$ cat src/rtl/pool_arb_pkg.sv
// rtl/pool_arb_pkg.sv - default widths, arbitration mode encodings and flat-bus offset helpers
package pool_pkg;

   localparam int DEF_N_SRC   = 5;
   localparam int DEF_LANES   = 8;
   localparam int DEF_STAMP_W = 3;
   localparam int DEF_TAKE_W  = 5;
   localparam int DEF_CNT_W   = 16;

   // arbitration modes: fixed priority (highest source index wins) or per-lane round-robin
   localparam int RR_FIXED = 0;
   localparam int RR_ROUND = 1;

   // bit index of the request/ack flag for source s, lane l
   function automatic int req_idx(input int s, input int l, input int lanes);
      return s * lanes + l;
   endfunction

   // bit offset of the w-wide field for source s, lane l
   function automatic int fld_off(input int s, input int l, input int lanes, input int w);
      return (s * lanes + l) * w;
   endfunction

endpackage

$ cat src/rtl/pool_arb_if.sv
// rtl/pool_arb_if.sv - source request bus and conveyor write-back bus
interface pool_arb_if
   import pool_pkg::*;
#(
   parameter int N_SRC   = DEF_N_SRC,
   parameter int LANES   = DEF_LANES,
   parameter int STAMP_W = DEF_STAMP_W,
   parameter int TAKE_W  = DEF_TAKE_W
);
   logic [N_SRC*LANES*STAMP_W-1:0] src_stamp_flat;
   logic [N_SRC*LANES-1:0]         src_stamp_in;
   logic [N_SRC*LANES*TAKE_W-1:0]  src_take_flat;
   logic [N_SRC*LANES-1:0]         src_take_in;
   logic [N_SRC*LANES-1:0]         src_stamp_ack;
   logic [N_SRC*LANES-1:0]         src_take_ack;
   logic [LANES*STAMP_W-1:0]       conveyor_stamp_flat;
   logic [LANES-1:0]               conveyor_stamp_in;
   logic [LANES*TAKE_W-1:0]        conveyor_take_flat;
   logic [LANES-1:0]               conveyor_take_in;
   logic                           conveyor_ready;

   modport master (
      output src_stamp_flat, src_stamp_in, src_take_flat, src_take_in, conveyor_ready,
      input  src_stamp_ack, src_take_ack,
      input  conveyor_stamp_flat, conveyor_stamp_in, conveyor_take_flat, conveyor_take_in
   );

   modport slave (
      input  src_stamp_flat, src_stamp_in, src_take_flat, src_take_in, conveyor_ready,
      output src_stamp_ack, src_take_ack,
      output conveyor_stamp_flat, conveyor_stamp_in, conveyor_take_flat, conveyor_take_in
   );
endinterface

$ cat src/rtl/pool_arb_lane_arb.sv
// rtl/pool_arb_lane_arb.sv - one (channel, lane) arbiter with output register and rr pointer
module pool_lane_arb
   import pool_pkg::*;
#(
   parameter int N_SRC   = DEF_N_SRC,
   parameter int W       = DEF_STAMP_W,
   parameter int RR_MODE = RR_FIXED
) (
   input  logic               clk,
   input  logic               rst,
   input  logic [N_SRC-1:0]   req,
   input  logic [N_SRC*W-1:0] data,
   input  logic               ready,
   output logic [N_SRC-1:0]   ack,
   output logic               conflict,
   output logic               valid,
   output logic [W-1:0]       field
);
   localparam int PW = (N_SRC > 1) ? $clog2(N_SRC) : 1;

   logic [PW-1:0]    ptr;
   logic [PW-1:0]    ptr_nxt;
   logic [PW-1:0]    win;
   logic [PW:0]      cand;
   logic             found;
   logic             load;
   logic [N_SRC-1:0] grant;
   logic [W-1:0]     sel;
   int               nreq;

   // winner search, requester count, ack gating and next pointer
   always_comb begin
      found = 1'b0;
      win   = '0;
      cand  = '0;
      nreq  = 0;
      sel   = '0;
      for (int k = 0; k < N_SRC; k++) begin
         if (req[k]) nreq = nreq + 1;
      end
      if (RR_MODE == RR_ROUND) begin
         for (int k = 0; k < N_SRC; k++) begin
            cand = {1'b0, ptr} + (PW+1)'(k);
            if (cand >= (PW+1)'(N_SRC)) cand = cand - (PW+1)'(N_SRC);
            if (!found && req[cand[PW-1:0]]) begin
               found = 1'b1;
               win   = cand[PW-1:0];
            end
         end
      end else begin
         for (int k = 0; k < N_SRC; k++) begin
            if (req[k]) begin
               found = 1'b1;
               win   = PW'(k);
            end
         end
      end
      for (int k = 0; k < N_SRC; k++) begin
         if (PW'(k) == win) sel = data[k*W +: W];
      end
      grant    = found ? (N_SRC'(1) << win) : '0;
      load     = !rst && (!valid || ready);
      ack      = grant & {N_SRC{load}};
      conflict = load && (nreq >= 2);
      ptr_nxt  = (win == PW'(N_SRC - 1)) ? '0 : win + PW'(1);
   end

   // output register: load winner data, drop valid when idle, hold while stalled
   always_ff @(posedge clk) begin
      if (rst) begin
         valid <= 1'b0;
         field <= '0;
         ptr   <= '0;
      end else if (load) begin
         if (found) begin
            valid <= 1'b1;
            field <= sel;
            if (RR_MODE == RR_ROUND) ptr <= ptr_nxt;
         end else begin
            valid <= 1'b0;
         end
      end
   end

endmodule

$ cat src/rtl/pool_arb.sv
// rtl/pool_arb.sv - per-lane stamp/take arbitration into the conveyor write-back stream
module pool_arb
   import pool_pkg::*;
#(
   parameter int N_SRC   = DEF_N_SRC,
   parameter int LANES   = DEF_LANES,
   parameter int STAMP_W = DEF_STAMP_W,
   parameter int TAKE_W  = DEF_TAKE_W,
   parameter int RR_MODE = RR_FIXED,
   parameter int CNT_W   = DEF_CNT_W
) (
   input  logic             clk,
   input  logic             rst,
   pool_arb_if.slave        bus,
   output logic [CNT_W-1:0] conflict_cnt
);
   localparam int SUM_W = CNT_W + $clog2(2 * LANES + 1) + 1;

   logic [LANES-1:0] st_conf;
   logic [LANES-1:0] tk_conf;
   logic [SUM_W-1:0] sum;

   genvar l, s;
   generate
      for (l = 0; l < LANES; l++) begin : g_lane
         logic [N_SRC-1:0]         st_req, tk_req, st_ack, tk_ack;
         logic [N_SRC*STAMP_W-1:0] st_data;
         logic [N_SRC*TAKE_W-1:0]  tk_data;
         logic                     st_valid, tk_valid;
         logic [STAMP_W-1:0]       st_field;
         logic [TAKE_W-1:0]        tk_field;

         for (s = 0; s < N_SRC; s++) begin : g_src
            assign st_req[s] = bus.src_stamp_in[req_idx(s, l, LANES)];
            assign tk_req[s] = bus.src_take_in[req_idx(s, l, LANES)];
            assign st_data[s*STAMP_W +: STAMP_W] =
               bus.src_stamp_flat[fld_off(s, l, LANES, STAMP_W) +: STAMP_W];
            assign tk_data[s*TAKE_W +: TAKE_W] =
               bus.src_take_flat[fld_off(s, l, LANES, TAKE_W) +: TAKE_W];
            assign bus.src_stamp_ack[req_idx(s, l, LANES)] = st_ack[s];
            assign bus.src_take_ack[req_idx(s, l, LANES)]  = tk_ack[s];
         end

         pool_lane_arb #(.N_SRC(N_SRC), .W(STAMP_W), .RR_MODE(RR_MODE)) u_stamp (
            .clk(clk), .rst(rst), .req(st_req), .data(st_data), .ready(bus.conveyor_ready),
            .ack(st_ack), .conflict(st_conf[l]), .valid(st_valid), .field(st_field)
         );

         pool_lane_arb #(.N_SRC(N_SRC), .W(TAKE_W), .RR_MODE(RR_MODE)) u_take (
            .clk(clk), .rst(rst), .req(tk_req), .data(tk_data), .ready(bus.conveyor_ready),
            .ack(tk_ack), .conflict(tk_conf[l]), .valid(tk_valid), .field(tk_field)
         );

         assign bus.conveyor_stamp_in[l]                    = st_valid;
         assign bus.conveyor_take_in[l]                     = tk_valid;
         assign bus.conveyor_stamp_flat[l*STAMP_W +: STAMP_W] = st_field;
         assign bus.conveyor_take_flat[l*TAKE_W +: TAKE_W]    = tk_field;
      end
   endgenerate

   // total of this cycle's conflict flags added to the running count
   always_comb begin
      sum = SUM_W'(conflict_cnt);
      for (int i = 0; i < LANES; i++) begin
         sum = sum + SUM_W'(st_conf[i]) + SUM_W'(tk_conf[i]);
      end
   end

   // saturating conflict counter
   always_ff @(posedge clk) begin
      if (rst) begin
         conflict_cnt <= '0;
      end else if (sum > SUM_W'({CNT_W{1'b1}})) begin
         conflict_cnt <= '1;
      end else begin
         conflict_cnt <= sum[CNT_W-1:0];
      end
   end

endmodule

$ cat src/flat_wrapper.sv
// flat-port wrapper written by rule: the top's interface ports become plain ports
module pool_arb_flat import pool_pkg::*;
#(
   parameter int N_SRC   = DEF_N_SRC,
   parameter int LANES   = DEF_LANES,
   parameter int STAMP_W = DEF_STAMP_W,
   parameter int TAKE_W  = DEF_TAKE_W,
   parameter int RR_MODE = RR_FIXED,
   parameter int CNT_W   = DEF_CNT_W
)
  (clk, rst, conflict_cnt, bus_src_stamp_flat, bus_src_stamp_in, bus_src_take_flat, bus_src_take_in, bus_conveyor_ready, bus_src_stamp_ack, bus_src_take_ack, bus_conveyor_stamp_flat, bus_conveyor_stamp_in, bus_conveyor_take_flat, bus_conveyor_take_in);
  pool_arb_if #(.N_SRC(N_SRC), .LANES(LANES), .STAMP_W(STAMP_W), .TAKE_W(TAKE_W)) bus_i ();
  input  logic clk;
  input  logic rst;
  output logic [CNT_W-1:0] conflict_cnt;
  input wire logic [$bits(bus_i.src_stamp_flat)-1:0] bus_src_stamp_flat;
  input wire logic [$bits(bus_i.src_stamp_in)-1:0] bus_src_stamp_in;
  input wire logic [$bits(bus_i.src_take_flat)-1:0] bus_src_take_flat;
  input wire logic [$bits(bus_i.src_take_in)-1:0] bus_src_take_in;
  input wire logic [$bits(bus_i.conveyor_ready)-1:0] bus_conveyor_ready;
  output wire logic [$bits(bus_i.src_stamp_ack)-1:0] bus_src_stamp_ack;
  output wire logic [$bits(bus_i.src_take_ack)-1:0] bus_src_take_ack;
  output wire logic [$bits(bus_i.conveyor_stamp_flat)-1:0] bus_conveyor_stamp_flat;
  output wire logic [$bits(bus_i.conveyor_stamp_in)-1:0] bus_conveyor_stamp_in;
  output wire logic [$bits(bus_i.conveyor_take_flat)-1:0] bus_conveyor_take_flat;
  output wire logic [$bits(bus_i.conveyor_take_in)-1:0] bus_conveyor_take_in;
  assign bus_i.src_stamp_flat = bus_src_stamp_flat;
  assign bus_i.src_stamp_in = bus_src_stamp_in;
  assign bus_i.src_take_flat = bus_src_take_flat;
  assign bus_i.src_take_in = bus_src_take_in;
  assign bus_i.conveyor_ready = bus_conveyor_ready;
  assign bus_src_stamp_ack = bus_i.src_stamp_ack;
  assign bus_src_take_ack = bus_i.src_take_ack;
  assign bus_conveyor_stamp_flat = bus_i.conveyor_stamp_flat;
  assign bus_conveyor_stamp_in = bus_i.conveyor_stamp_in;
  assign bus_conveyor_take_flat = bus_i.conveyor_take_flat;
  assign bus_conveyor_take_in = bus_i.conveyor_take_in;
  pool_arb #(.N_SRC(N_SRC), .LANES(LANES), .STAMP_W(STAMP_W), .TAKE_W(TAKE_W), .RR_MODE(RR_MODE), .CNT_W(CNT_W)) u_core (.clk(clk), .rst(rst), .bus(bus_i), .conflict_cnt(conflict_cnt));
endmodule
$ cat config.mk
export PLATFORM = asap7
export DESIGN_NAME = pool_arb_flat
export DESIGN_NICKNAME = d
export VERILOG_FILES = /design/src/rtl/pool_arb_pkg.sv /design/src/rtl/pool_arb_if.sv /design/src/rtl/pool_arb_lane_arb.sv /design/src/rtl/pool_arb.sv /design/src/flat_wrapper.sv
export SDC_FILE = /design/constraint.sdc
export NUM_CORES = 1
export LEC_CHECK = 0
export BUFFER_PORTS_ARGS = -buffer_cell BUFx4_ASAP7_75t_R
export CELL_PAD_IN_SITES_DETAIL_PLACEMENT = 1
export CELL_PAD_IN_SITES_GLOBAL_PLACEMENT = 1
export CORE_ASPECT_RATIO = 1.1
export CORE_MARGIN = 2
export CORE_UTILIZATION = 37
export CORNER = TC
export DETAILED_ROUTE_END_ITERATION = 12
export PLACE_DENSITY = 0.95
export SYNTH_ARGS = -nofsm -noshare
export SYNTH_HDL_FRONTEND = slang
export SYNTH_HIERARCHICAL = 1
export SYNTH_MINIMUM_KEEP_SIZE = 0
export SYNTH_SLANG_ARGS = --single-unit
$ cat constraint.sdc
# times in ps, capacitances in fF
create_clock -name clk -period 1590 [get_ports clk]
set_clock_uncertainty 10 [all_clocks]
set_input_delay 0 -clock clk [delete_from_list [all_inputs] [get_ports clk]]
set_output_delay 0 -clock clk [all_outputs]
set_load 3 [all_outputs]
Word level (Yosys, flattened, before mapping):

Index checks and enable logic that the tools add are counted.

* register bits: 96
* input port bits: 403

* add/subtract/negate cells: 80
* order comparisons: 17
* equality and inequality tests: 64
* shifts and indexed selects: 16
* muxes and demuxes: 337
* bitwise logic cells: 16
* reduce and logical (&&, ||, !) cells: 97

Operators by type and width (count)
* 2-to-1 mux 32 bit: 64
* adder 32 x 2 -> 32 bit (second input constant): 48
* greater-or-equal comparator 32 x 3 -> 1 bit (second input constant): 16
* adder 22 x 1 -> 22 bit: 15
* 2-to-1 mux 5 bit: 56
* 2-to-1 mux 3 bit: 88
* 2-to-1 mux 1 bit: 128
* == test 2 x 3 -> 1 bit (first input constant): 32
* AND 5 bit: 16
* << shifter 1 x 3 -> 5 bit (first input constant): 16
* == test 1 x 3 -> 1 bit (first input constant): 16
* == test 3 bit (first input constant): 16
* logical NOT 3 bit: 16
* adder 1 x 1 -> 2 bit (second input constant): 16
* logical AND 1 bit: 32
* AND reduction 2 bit: 16
* greater-than comparator 22 x 16 -> 1 bit (second input constant): 1
* adder 16 x 1 -> 17 bit: 1
* logical NOT 1 bit: 17
* logical OR 1 bit: 16
* 2-to-1 mux 16 bit: 1

Logic depth before layout (Yosys ltp):

Gate-level depths: netlist of run 1.

* depth in word-level cells: 29
* depth in mapped cells: 22

By module:

Netlist of run 1, hierarchy kept.

By module, submodules not included
* pool_lane_arb (u_core.g_lane[0].u_take ...): times used 7, cells each 74, area an instance 8.281 sq um, seq. area each 1.750 sq um
* pool_lane_arb (u_core.g_lane[0].u_stamp ...): times used 8, cells each 53, area an instance 5.890 sq um, seq. area each 1.166 sq um
* pool_arb: times used 1, cells each 183, area an instance 21.476 sq um, seq. area each 4.666 sq um
* pool_lane_arb (u_core.g_lane[7].u_take): times used 1, cells each 77, area an instance 8.967 sq um, seq. area each 1.750 sq um

Worst setup path before layout of run 1:

No wires, ideal clock.

* path kind: flip-flop to flip-flop
* start point: register u_core.g_lane[0].u_stamp.valid
* end point: register u_core.conflict_cnt[8]
* setup time: 20.2 ps
* data arrival time: 673.0 ps
* required time: 1559.8 ps
* path slack: 886.8 ps
* cell stages (with the launch flop): 19
* clock period less this slack: 703.2 ps
* cell sequence: DFFHQNx1 OR2x2 AND2x2 OA211x2 FAx1 FAx1 INVx1 FAx1 INVx1 FAx1 FAx1 FAx1 NAND2x1 AOI211x1 AO21x1 AO21x1 BUFx6f NAND2x1 OA211x2

* longest elaborated chain between the ends: 22

Ends and longest elaborated chain
* start, declared: line pool_arb_lane_arb.sv:16 `output logic valid,`
* start signal, assigned: line pool_arb_lane_arb.sv:71 `valid <= 1'b0;`
* start signal, assigned: line pool_arb_lane_arb.sv:76 `valid <= 1'b1;`
* start signal, assigned: line pool_arb_lane_arb.sv:80 `valid <= 1'b0;`
* logical NOT 1 bit (*): line pool_arb_lane_arb.sv:62 `load = !rst && (!valid || ready);`
* logical OR 1 bit (*): line pool_arb_lane_arb.sv:62
* logical AND 1 bit (*): line pool_arb_lane_arb.sv:62
* logical AND 1 bit (*): line pool_arb_lane_arb.sv:64 `conflict = load && (nreq >= 2);`
* named net u_core.st_conf[0]: line pool_arb.sv:19 `logic [LANES-1:0] st_conf;`
* adder 16 x 1 -> 17 bit (*): line pool_arb.sv:65 `sum = sum + SUM_W'(st_conf[i]) + SUM_W'(tk_conf[i]);`
* adder 22 x 1 -> 22 bit (*) (15 in series): line pool_arb.sv:65
* greater-than comparator 22 x 16 -> 1 bit: line pool_arb.sv:73 `end else if (sum > SUM_W'({CNT_W{1'b1}})) begin`
* 2-to-1 mux 16 bit (*): line pool_arb.sv:73
* end signal, assigned: line pool_arb.sv:76 `conflict_cnt <= sum[CNT_W-1:0];`
* end, declared: line pool_arb.sv:15 `output logic [CNT_W-1:0] conflict_cnt`

Mark *: on every way through the listed nets, which the timed path passes. The rest lies on a longest branch.
A chain may end at the register's enable or synchronous reset.

Worst setup path in the final report of run 1:

* start point: input port rst
* end point: register u_core.conflict_cnt[14]

* elaborated cells on any way between the ends: 51
* classes of those cells: 16 x add/sub; 1 x order compare; 1 x mux; 33 x reduce/logical

RTL lines
* start, declared: line flat_wrapper.sv:14 `input logic rst;`
* logical NOT 1 bit (*): line pool_arb_lane_arb.sv:62
* logical AND 1 bit (*): line pool_arb_lane_arb.sv:62
* logical AND 1 bit (*): line pool_arb_lane_arb.sv:64
* named net u_core.tk_conf[0]: line pool_arb.sv:20 `logic [LANES-1:0] tk_conf;`
* adder 22 x 1 -> 22 bit (*) (15 in series): line pool_arb.sv:65
* greater-than comparator 22 x 16 -> 1 bit: line pool_arb.sv:73
* 2-to-1 mux 16 bit (*): line pool_arb.sv:73

Marked as above.

==> results of run 1 <==
worst max-delay path, stage by stage:
cell      delay (ps)
BUFx2             14
BUFx2             17
BUFx4             47
BUFx3             69
INVx1             58
AND2x2            45
OA211x2           40
INVx1             15
FAx1              52
INVx1             22
FAx1              45
INVx1             22
FAx1              52
INVx1             18
FAx1              57
FAx1              46
FAx1              54
NAND2x1           32
AOI211x1          28
AO21x1            26
AO21x1            53
AO32x1            48
OA21x2            24
state kept, by name, summed over array words and instances (netlist names):
| name | count |
|---|---|
| u_core/conflict_cnt | 16 |
| u_core/g_lane.u_stamp/field | 24 |
| u_core/g_lane.u_stamp/valid | 8 |
| u_core/g_lane.u_take/field | 40 |
| u_core/g_lane.u_take/valid | 8 |
cells in the final DEF (no fill, tap or decap), types with 9 or more instances in the layout:
cell type	Yosys	routed
NAND3x2	16	16
AOI21x1	16	16
OR3x1	34	34
AND2x2	103	103
OA31x2	9	9
AO222x2	59	59
OR5x1	17	17
BUFx2	33	301
OR2x2	84	84
DFFHQNx1	96	96
NOR2x1	45	45
OA211x2	18	18
MAJx2	20	20
OA21x2	79	79
AND3x1	55	55
OAI21x1	66	66
AND4x1	23	23
XNOR2x2	9	9
FAx1	12	12
INVx1	195	195
AO21x1	151	151
BUFx4	0	587
cell families after synthesis:
family                   count (synthesis)  share of synthesized area, %
adder cells (fa/ha/maj)                 33                          3.85
buffers and inverters                  256                          10.6
AO/OA/AOI/OAI                          407                          34.2
flip-flops                              96                          20.7
XOR/XNOR                                11                          1.31
AND/OR/NAND/NOR                        399                          29.3
power by group through the flow:
stage | clock [mW] | sequential [mW] | combinational [mW]
floorplan | 0 | 0.0926 | 0.122
global placement | 0 | 0.0935 | 0.176
detailed placement | 0 | 0.0939 | 0.180
CTS | 0.0517 | 0.0910 | 0.198
global route | 0.0538 | 0.0919 | 0.208
finish | 0.0515 | 0.0914 | 0.201
path summary, 6_finish.rpt:
path / end / cells after the start
setup reg to reg: u_core/conflict_cnt[14]$_SDFF_PP0_ / 17
hold reg to reg: u_core/g_lane[3].u_stamp/valid$_SDFFE_PP0P_ / 2
setup / recovery: u_core/conflict_cnt[14]$_SDFF_PP0_ / 23
hold / removal: u_core/g_lane[3].u_stamp/valid$_SDFFE_PP0P_ / 4
layer usage:
metal / GRT usage, % / wire length (um) / vias up
M1: - / - / 5834
M2: 25.8 / 2100 / 8390
M3: 30.0 / 3260 / 1319
M4: 8.31 / 890 / 430
M5: 9.20 / 725 / 6
M6: 0.101 / 9 / 4
M7: 0.0625 / 3 / -
cell type report:
cell class,instances,area share (%)
Multi-Input combinational cell,850,42.9
Sequential cell,96,12.9
Clock inverter,3,0.101
Timing Repair Buffer,879,37.3
Inverter,196,3.96
Tap cell,146,1.96
Clock buffer,13,0.893
what timing repair did:
item,in CTS,in global routing
resized for setup,0,0
hold buffers,298,1
hold endpoints to repair,87,1
==> impl_metrics.py, run 1 <==
metrics = {
    "clock_network": {
        "cts_max_path_buffers": 2,
        "worstSkewPairLatency_ps": 69,
        "cts_sinks": 96,
        "cts_buffers": 9,
        "cts_tree": "done",
        "path_clk_slew_ps": 30,
        "cts_setup_buffers": 0,
        "htreeDepth": 3,
        "root_buffer": "BUFx4",
    },
    "power": {
        "switching_power_mw": 0.124,
        "leakage_nw": 202,
        "pwr-share-clk_pct": 15.0,
        "p_int_mw": 0.219,
        "ir_drop_mv": 0.624,
        "swShare_pct": 36.2,
        "seqPwrFrac_pct": 26.6,
        "power_density_mw_per_mm2": 1580,
        "total_power_mw": 0.344,
        "power_frac_comb_pct": 58.4,
    },
    "cells_and_area": {
        "multi_input_area_sq_um": 93.1,
        "diodes": 0,
        "drive_gt1_share_pct": 64.1,
        "area.growth.synth_to_final_pct": 60.2,
        "nets": 2447,
        "post-route-util_pct": 60.7,
        "stdcell_count": 2183,
        "final_area_sq_um": 217,
        "nFillCells": 2906,
        "regArea_sq_um": 28.0,
    },
    "logic_synthesis": {
        "avgSynthCellArea_sq_um": 0.113,
        "synth.ff_latch_count": 96,
        "netlist_top_cells_count": "195 x INVx1, 151 x AO21x1, 103 x AND2x2",
        "synthArstFlopShare_pct": 0,
        "ys.flop_type": "DFFHQNx1",
        "yosys_warnings": 49,
        "ys_seq_area_share_pct": 20.7,
        "synth_area_sq_um": 136,
        "syn_nets": 1617,
        "synthCells": 1202,
        "synthTopCellsByArea": "DFFHQNx1 21%, AO21x1 9.7%, AO222x2 7.6%",
        "yosysTopAreaCell": "DFFHQNx1",
        "synth_top_area_share_pct": 20.7,
        "ys_types": 38,
        "yosysMostFrequentCell": "INVx1",
    },
    "floorplanning": {
        "core_region_area_sq_um": 358,
        "num_io_pins": 579,
        "fp.dieH_um": 24.1,
        "die_w_um": 22.2,
        "placementRows": 73,
        "start_util_pct": 37.9,
        "die_area_sq_um": 536,
    },
    "detailed_routing": {
        "vias": 16000,
        "drt-initial-drc-count": 253,
        "dr.pass1.iters": 4,
        "drt-total-wl_um": 6990,
        "ant_nets": 0,
        "vias_per_cell": 7.32,
        "wl_per_cell_um": 3.20,
        "drc": 0,
    },
    "global_routing": {
        "grt_max_degree": 38,
        "grt_usage_pct": 14.9,
        "grt_pass1_wl_um": 9960,
        "grt_pass1_vias": 16000,
        "grt_overflow": 0,
    },
    "sta": {
        "fmax_mhz": 1140,
        "worst_pin_slew_ps": 174,
        "fin_crit_sh_pct": 55.0,
        "setup_ws_ps": 716,
        "drv_slew": 0,
        "hold_slack_ps": 3.99,
        "fin_setup_tns_ps": 0,
        "min_period_ps": 874,
        "rsz0062_at_grt": "false",
        "finalSetupViolations": 0,
        "max_slew_margin_pct": 45.5,
        "hold_violations": 0,
    },
    "critical_path": {
        "crit_start": "rst",
        "crit_path_end_kind": "flop",
        "worstReg2RegStart": "u_core/g_lane[0].u_stamp/valid$_SDFFE_PP0P_",
        "cp-start-kind": "primary input",
        "rrSetupSlack_ps": 802,
        "arrival_ps": 928,
        "crit_required_ps": 1644,
        "crit_fanout": 37,
        "critPathKind": "primary input to flop",
    },
    "hold_path": {
        "hold_path.class": "primary input to flop",
        "hold_start": "bus_conveyor_ready",
    },
    "outcome": {
        "status": "finished, final reports clean",
    },
    "placed_design": {
        "dpl.hpwl_um": 5060,
        "place.gp.congestion": 0.630,
        "place_inst": 1868,
        "place_ws_ps": 685,
        "placed_area_sq_um": 193,
        "io_buffers": 578,
    },
    "flow_run": {
        "cap_viol_max_count": 0,
    },
}
Power figures use the tool's default switching activity.
==> run 2, diff against run 1 <==
--- a/config.mk
+++ b/config.mk
@@ -10,10 +10,10 @@
 export CELL_PAD_IN_SITES_GLOBAL_PLACEMENT = 1
 export CORE_ASPECT_RATIO = 1.1
 export CORE_MARGIN = 2
-export CORE_UTILIZATION = 37
+export CORE_UTILIZATION = 31
 export CORNER = TC
 export DETAILED_ROUTE_END_ITERATION = 12
-export PLACE_DENSITY = 0.95
+export PLACE_DENSITY = 0.88
 export SYNTH_ARGS = -nofsm -noshare
 export SYNTH_HDL_FRONTEND = slang
 export SYNTH_HIERARCHICAL = 1
==> constraint.sdc (replaced) <==
# times in ps, capacitances in fF
create_clock -name clk -period 765 [get_ports clk]
set_clock_uncertainty 10 [all_clocks]
set_input_delay 0 -clock clk [delete_from_list [all_inputs] [get_ports clk]]
set_output_delay 0 -clock clk [all_outputs]
set_load 3 [all_outputs]
==> run 2 against run 1 <==
  * Sequential share of layout area grew 0.42 points
  * Highest routed layer is now M5
  * Cell count shrank 4.9%
  * Sequential cell count did not move
  * Sequential power up 110%
  * Global-route usage fell by 3.7 points
  * Routed wire length down 14%
  * Register-to-register slack worse by 780 ps
  * Worst hold slack improved by 2.9 ps
  * Critical path depth is 5 lower
  * Power rose by 110%
  * Clock power up 140%
  * Worst setup slack worse by 690 ps
==> impl_metrics.py, run 2 (synthesis results as in run 1) <==
metrics = {
    "outcome": {
        "status": "finished, final reports clean",
    },
    "floorplanning": {
        "num_io_pins": 579,
        "start_util_pct": 31.6,
        "fp.dieH_um": 25.9,
        "die_area_sq_um": 621,
        "core_region_area_sq_um": 429,
        "placementRows": 80,
        "die_w_um": 23.9,
    },
    "sta": {
        "fin_crit_sh_pct": 97.1,
        "fmax_mhz": 1350,
        "worst_pin_slew_ps": 108,
        "finalSetupViolations": 0,
        "max_slew_margin_pct": 66.3,
        "hold_violations": 0,
        "rsz0062_at_grt": "true",
        "min_period_ps": 743,
        "drv_slew": 0,
    },
    "cells_and_area": {
        "nFillCells": 3135,
        "nets": 2327,
        "reg_top3": "u_core/g_lane.u_take/field x40, u_core/g_lane.u_stamp/field x24, u_core/conflict_cnt x16",
        "regMostFlops": "u_core/g_lane.u_take/field",
        "stdcell_count": 2077,
        "multi_input_area_sq_um": 93.3,
        "diodes": 0,
        "area.growth.synth_to_final_pct": 55.1,
        "drive_gt1_share_pct": 61.9,
        "largest_reg_flops": 40,
        "post-route-util_pct": 49.0,
        "regArea_sq_um": 28.0,
        "final_area_sq_um": 210,
        "layout_common_cells": "578 x BUFx4, 195 x INVx1, 151 x AO21x1, 139 x BUFx2, 101 x AND2x2",
        "mostFrequentLayoutCell": "BUFx4",
    },
    "detailed_routing": {
        "wl_per_cell_um": 2.90,
        "drc": 0,
        "ant_nets": 0,
        "drt-initial-drc-count": 338,
        "dr.pass1.iters": 4,
        "vias_per_cell": 7.01,
        "vias": 14600,
        "drt-total-wl_um": 6030,
    },
    "hold_path": {
        "hold_path.class": "primary input to flop",
        "worstHoldEndpoint": "u_core/g_lane[4].u_stamp/field[2]$_SDFFE_PP0P_",
        "min_path_cells": 4,
        "hold_start": "bus_src_stamp_flat[38]",
    },
    "power": {
        "swShare_pct": 34.6,
        "switching_power_mw": 0.254,
        "power_frac_comb_pct": 57.3,
        "seqPwrFrac_pct": 25.8,
        "leakage_nw": 196,
        "ir_drop_mv": 1.35,
        "pwr-share-clk_pct": 17.0,
        "p_int_mw": 0.480,
        "power_density_mw_per_mm2": 3490,
    },
    "critical_path": {
        "rrSetupSlack_ps": 22,
        "cp-start-kind": "flop",
        "crit_path_end_kind": "flop",
        "reg2reg_depth": 18,
        "worstReg2RegStart": "u_core/g_lane[4].u_take/valid$_SDFFE_PP0P_",
        "crit_required_ps": 809,
        "slowest_delay_ps": 73,
        "cp_cell_sequence": "OR2x2 > AND2x4 > OA211x2 > FAx1 > FAx1 > INVx1 > FAx1 > INVx1 > FAx1 > FAx1 > FAx1 > BUFx3 > MAJx2 > OA21x2 > AO21x1 > BUFx6f > AO32x1 > OA21x2",
        "crit_family": "adder cells",
        "r2r_end": "u_core/conflict_cnt[14]$_SDFF_PP0_",
        "arrival_ps": 787,
        "crit_fanout": 6,
        "cpMostUsedCell": "FAx1",
        "crit_slowest_cell": "FAx1",
        "critPathBufInv": 4,
        "critPathKind": "flop to flop",
    },
    "placed_design": {
        "place.gp.congestion": 0.635,
        "dpl.hpwl_um": 5150,
        "placed_area_sq_um": 196,
        "place_inst": 1912,
        "io_buffers": 578,
    },
    "clock_network": {
        "cts_tree": "done",
        "cts_buffers": 9,
        "cts_max_path_buffers": 2,
        "htreeDepth": 3,
        "cts_sinks": 96,
        "path_clk_slew_ps": 20,
        "worstSkewPairLatency_ps": 58,
        "root_buffer": "BUFx8",
    },
    "global_routing": {
        "grt_pass1_vias": 14700,
        "grt_usage_pct": 11.3,
        "grt_max_degree": 28,
        "grt_pass1_wl_um": 8680,
        "grt_overflow": 0,
    },
    "flow_run": {
        "cap_viol_max_count": 0,
    },
}
run 2: cell count changes in the layout (fill, tap and decap cells not counted), sizes merged:
cell / previous run / this run
BUF: 892 / 773
INV: 199 / 198
run 2: worst max path at each step:
stage	startpoint	end	slack [ps]	cells past startpoint
6_report	u_core/g_lane[4].u_take/valid$_SDFFE_PP0P_	u_core/conflict_cnt[14]$_SDFF_PP0_	22	18
4_1_cts	u_core/g_lane[2].u_take/valid$_SDFFE_PP0P_	u_core/conflict_cnt[14]$_SDFF_PP0_	2	18
3_3_place_gp	rst	u_core/conflict_cnt[8]$_SDFF_PP0_	3	20
2_1_floorplan	u_core/g_lane[0].u_stamp/valid$_SDFFE_PP0P_	u_core/conflict_cnt[8]$_SDFF_PP0_	62	18
5_1_grt	u_core/g_lane[4].u_take/valid$_SDFFE_PP0P_	u_core/conflict_cnt[14]$_SDFF_PP0_	-22	18
3_5_place_dp	rst	u_core/conflict_cnt[14]$_SDFF_PP0_	-12	20
run 2: final cells by class:
| class | count | area share (%) |
|---|---|---|
| tap | 160 | 2.22 |
| multi-input combinational | 850 | 44.3 |
| clock buffer | 14 | 1.24 |
| clock inverter | 2 | 0.0832 |
| inverter | 196 | 4.08 |
| timing repair buffer | 759 | 34.7 |
| sequential | 96 | 13.3 |
run 2: power by group through the flow:
stage | clock [mW] | combinational, mW | sequential, mW
2_1_floorplan | 0 | 0.254 | 0.192
3_3_place_gp | 0 | 0.389 | 0.194
3_5_place_dp | 0 | 0.394 | 0.195
4_1_cts | 0.126 | 0.414 | 0.189
5_1_grt | 0.131 | 0.439 | 0.190
6_report | 0.124 | 0.420 | 0.189
run 2: routing by layer:
| layer | GRT usage (%) | share of wire [%] | routed length, um |
|---|---|---|---|
| M7 | 0 | 0 | 0 |
| M6 | 0 | 0 | 0 |
| M3 | 21.2 | 44 | 2640 |
| M5 | 6.61 | 10 | 623 |
| M2 | 20.5 | 30 | 1840 |
| M4 | 7.55 | 15 | 919 |
run 2: stage by stage:
stage	setup WS (ps)	hold WS [ps]	setup TNS, ps	total power [mW]
5_1_grt	-22.1	2.80	-234	0.760
3_5_place_dp	-12.1	30.8	-59.4	0.588
3_3_place_gp	2.86	30.8	0	0.583
6_report	22.3	6.86	0	0.734
4_1_cts	2.38	2.95	0	0.730
2_1_floorplan	61.8	-15.3	0	0.446
run 2: worst reg2reg max path: cells and delay by family, from the launching register on:
family / cells / stage delay (ps)
flip-flops: 1 / 55
AND/OR/NAND/NOR: 2 / 50
buffers and inverters: 4 / 97
adder cells (fa/ha/maj): 7 / 379
AO/OA/AOI/OAI: 5 / 151
run 2: repair_timing:
item                                   4_1_cts  5_1_grt
endpoints found under the hold margin       69        0
setup buffers                                3        7
pin swaps                                    0       10
setup endpoints to repair                    6       16
gates cloned                                 0        1
resized for setup                            1        2
hold buffers                               138        0
==> run 3, diff against run 2 <==
--- a/config.mk
+++ b/config.mk
@@ -14,6 +14,7 @@
 export CORNER = TC
 export DETAILED_ROUTE_END_ITERATION = 12
 export PLACE_DENSITY = 0.88
+export SETUP_SLACK_MARGIN = 30.0
 export SYNTH_ARGS = -nofsm -noshare
 export SYNTH_HDL_FRONTEND = slang
 export SYNTH_HIERARCHICAL = 1
==> constraint.sdc (replaced) <==
# times in ps, capacitances in fF
create_clock -name clk -period 765 [get_ports clk]
set_clock_uncertainty 10 [all_clocks]
set_input_delay 0 -clock clk [delete_from_list [all_inputs] [get_ports clk]]
set_output_delay 0 -clock clk [all_outputs]
set_load 1 [all_outputs]
==> run 3 against run 2 <==
  * Global-route usage hardly changed
  * Maximum frequency is 0.26% higher
  * Routed wire length hardly changed
  * Utilization hardly changed
  * Critical path type unchanged
  * Combinational power is 4% lower
  * Largest power group unchanged
  * Largest cell class unchanged
==> impl_metrics.py, run 3 (synthesis results as in run 1) <==
metrics = {
    "detailed_routing": {
        "drt-initial-drc-count": 336,
        "drt-total-wl_um": 6030,
        "drc": 0,
        "dr.pass1.iters": 4,
        "wl_per_cell_um": 2.90,
        "vias": 14500,
        "vias_per_cell": 7.00,
        "ant_nets": 0,
    },
    "clock_network": {
        "cts_sinks": 96,
        "path_clk_slew_ps": 20,
        "worstSkewPairLatency_ps": 58,
        "root_buffer": "BUFx8",
        "cts_buffers": 9,
        "cts_tree": "done",
        "cts_max_path_buffers": 2,
        "htreeDepth": 3,
    },
    "cells_and_area": {
        "mostFrequentLayoutCell": "BUFx4",
        "nets": 2328,
        "area.growth.synth_to_final_pct": 55.3,
        "drive_gt1_share_pct": 62.0,
        "regMostFlops": "u_core/g_lane.u_take/field",
        "largest_reg_flops": 40,
        "stdcell_count": 2078,
        "diodes": 0,
        "layout_common_cells": "578 x BUFx4, 194 x INVx1, 151 x AO21x1, 139 x BUFx2, 100 x AND2x2",
        "reg_top3": "u_core/g_lane.u_take/field x40, u_core/g_lane.u_stamp/field x24, u_core/conflict_cnt x16",
    },
    "sta": {
        "fmax_mhz": 1350,
        "max_slew_margin_pct": 66.4,
        "fin_setup_tns_ps": 0,
        "rsz0062_at_grt": "true",
        "hold_slack_ps": 6.49,
        "min_period_ps": 741,
        "setup_ws_ps": 24.2,
        "drv_slew": 0,
        "worst_pin_slew_ps": 107,
        "fin_crit_sh_pct": 96.8,
        "hold_violations": 0,
        "finalSetupViolations": 0,
    },
    "critical_path": {
        "arrival_ps": 785,
        "cp-start-kind": "flop",
        "crit_fanout": 6,
        "crit_required_ps": 809,
        "critPathKind": "flop to flop",
        "crit_path_end_kind": "flop",
    },
    "global_routing": {
        "grt_pass1_wl_um": 8700,
        "grt_usage_pct": 11.3,
        "grt_max_degree": 28,
        "grt_pass1_vias": 14700,
        "grt_util_m3_pct": 21.0,
        "m4_usage_pct": 7.69,
        "grt_overflow": 0,
        "top_usage_layer": "M3",
        "gr-usage-m2_pct": 20.5,
    },
    "floorplanning": {
        "placementRows": 80,
        "core_region_area_sq_um": 429,
        "start_util_pct": 31.6,
        "fp.dieH_um": 25.9,
        "num_io_pins": 579,
        "die_w_um": 23.9,
        "die_area_sq_um": 621,
    },
    "placed_design": {
        "place.gp.congestion": 0.635,
        "place_inst": 1912,
        "dpl.hpwl_um": 5150,
        "place_ws_ps": -12.1,
        "io_buffers": 578,
    },
    "power": {
        "total_power_mw": 0.719,
        "ir_drop_mv": 1.35,
        "power_density_mw_per_mm2": 3420,
        "leakage_nw": 197,
    },
    "hold_path": {
        "hold_path.class": "primary input to flop",
    },
    "flow_run": {
        "cap_viol_max_count": 0,
    },
    "outcome": {
        "status": "finished, final reports clean",
    },
}
==> run 3: area by class of cell <==
cell class | instances | area [sq um]
clock buffer | 14 | 2.61
sequential | 96 | 28.0
multi-input combinational | 850 | 93.3
timing repair buffer | 760 | 73.1
inverter | 196 | 8.60
tap | 160 | 4.67
fill | 3131 | 219
clock inverter | 2 | 0.175
==> run 3: final timing paths <==
| kind | startpoint | end | slack (ps) | cells after the start |
|---|---|---|---|---|
| setup / recovery | u_core/g_lane[6].u_stamp/valid$_SDFFE_PP0P_ | u_core/conflict_cnt[14]$_SDFF_PP0_ | 24 | 20 |
| hold / removal | bus_src_stamp_flat[38] | u_core/g_lane[4].u_stamp/field[2]$_SDFFE_PP0P_ | 6 | 4 |
| setup reg to reg | u_core/g_lane[6].u_stamp/valid$_SDFFE_PP0P_ | u_core/conflict_cnt[14]$_SDFF_PP0_ | 24 | 20 |
| hold reg to reg | u_core/g_lane[1].u_take/field[3]$_SDFFE_PP0P_ | u_core/g_lane[1].u_take/field[3]$_SDFFE_PP0P_ | 57 | 2 |
==> run 3: routing by layer <==
metal	up-vias	wire length, um
M7	-	0
M5	2	637
M2	7464	1860
M6	0	0
M1	5595	-
M3	1071	2620
M4	414	909
==> run 3: power breakdown <==
group          switching, mW  internal, mW
Combinational          0.167         0.237
Clock                 0.0557        0.0690
Sequential            0.0160         0.173
Total                  0.239         0.480
==> run 3: through the flow <==
| stage | utilization, % | area, sq um |
|---|---|---|
| floorplan | - | 136 |
| global placement | 45.7 | 196 |
| detailed placement | 45.7 | 196 |
| CTS | 48.9 | 210 |
| global route | 49.0 | 210 |
| finish | 49.0 | 210 |
==> run 3: repair_timing <==
| action | CTS | global route |
|---|---|---|
| setup buffers | 6 | 5 |
| resized for setup | 4 | 2 |
| pin swaps | 5 | 8 |
| hold buffers | 138 | 0 |
| gates cloned | 1 | 0 |
| setup endpoints to repair | 16 | 16 |
| hold endpoints to repair | 69 | 0 |
==> run 3: worst max-delay path, cell delays in order, from the launching register on <==
cell      delay [ps]
DFFHQNx1          54
OR2x2             28
AND2x2            25
OA211x2           39
INVx1             15
FAx1              54
INVx1             22
FAx1              41
INVx1             20
FAx1              62
INVx1             22
FAx1              59
FAx1              46
FAx1              45
BUFx3             32
MAJx2             30
OA21x2            26
AO21x1            28
BUFx6f            23
AO32x1            29
OA21x2            24
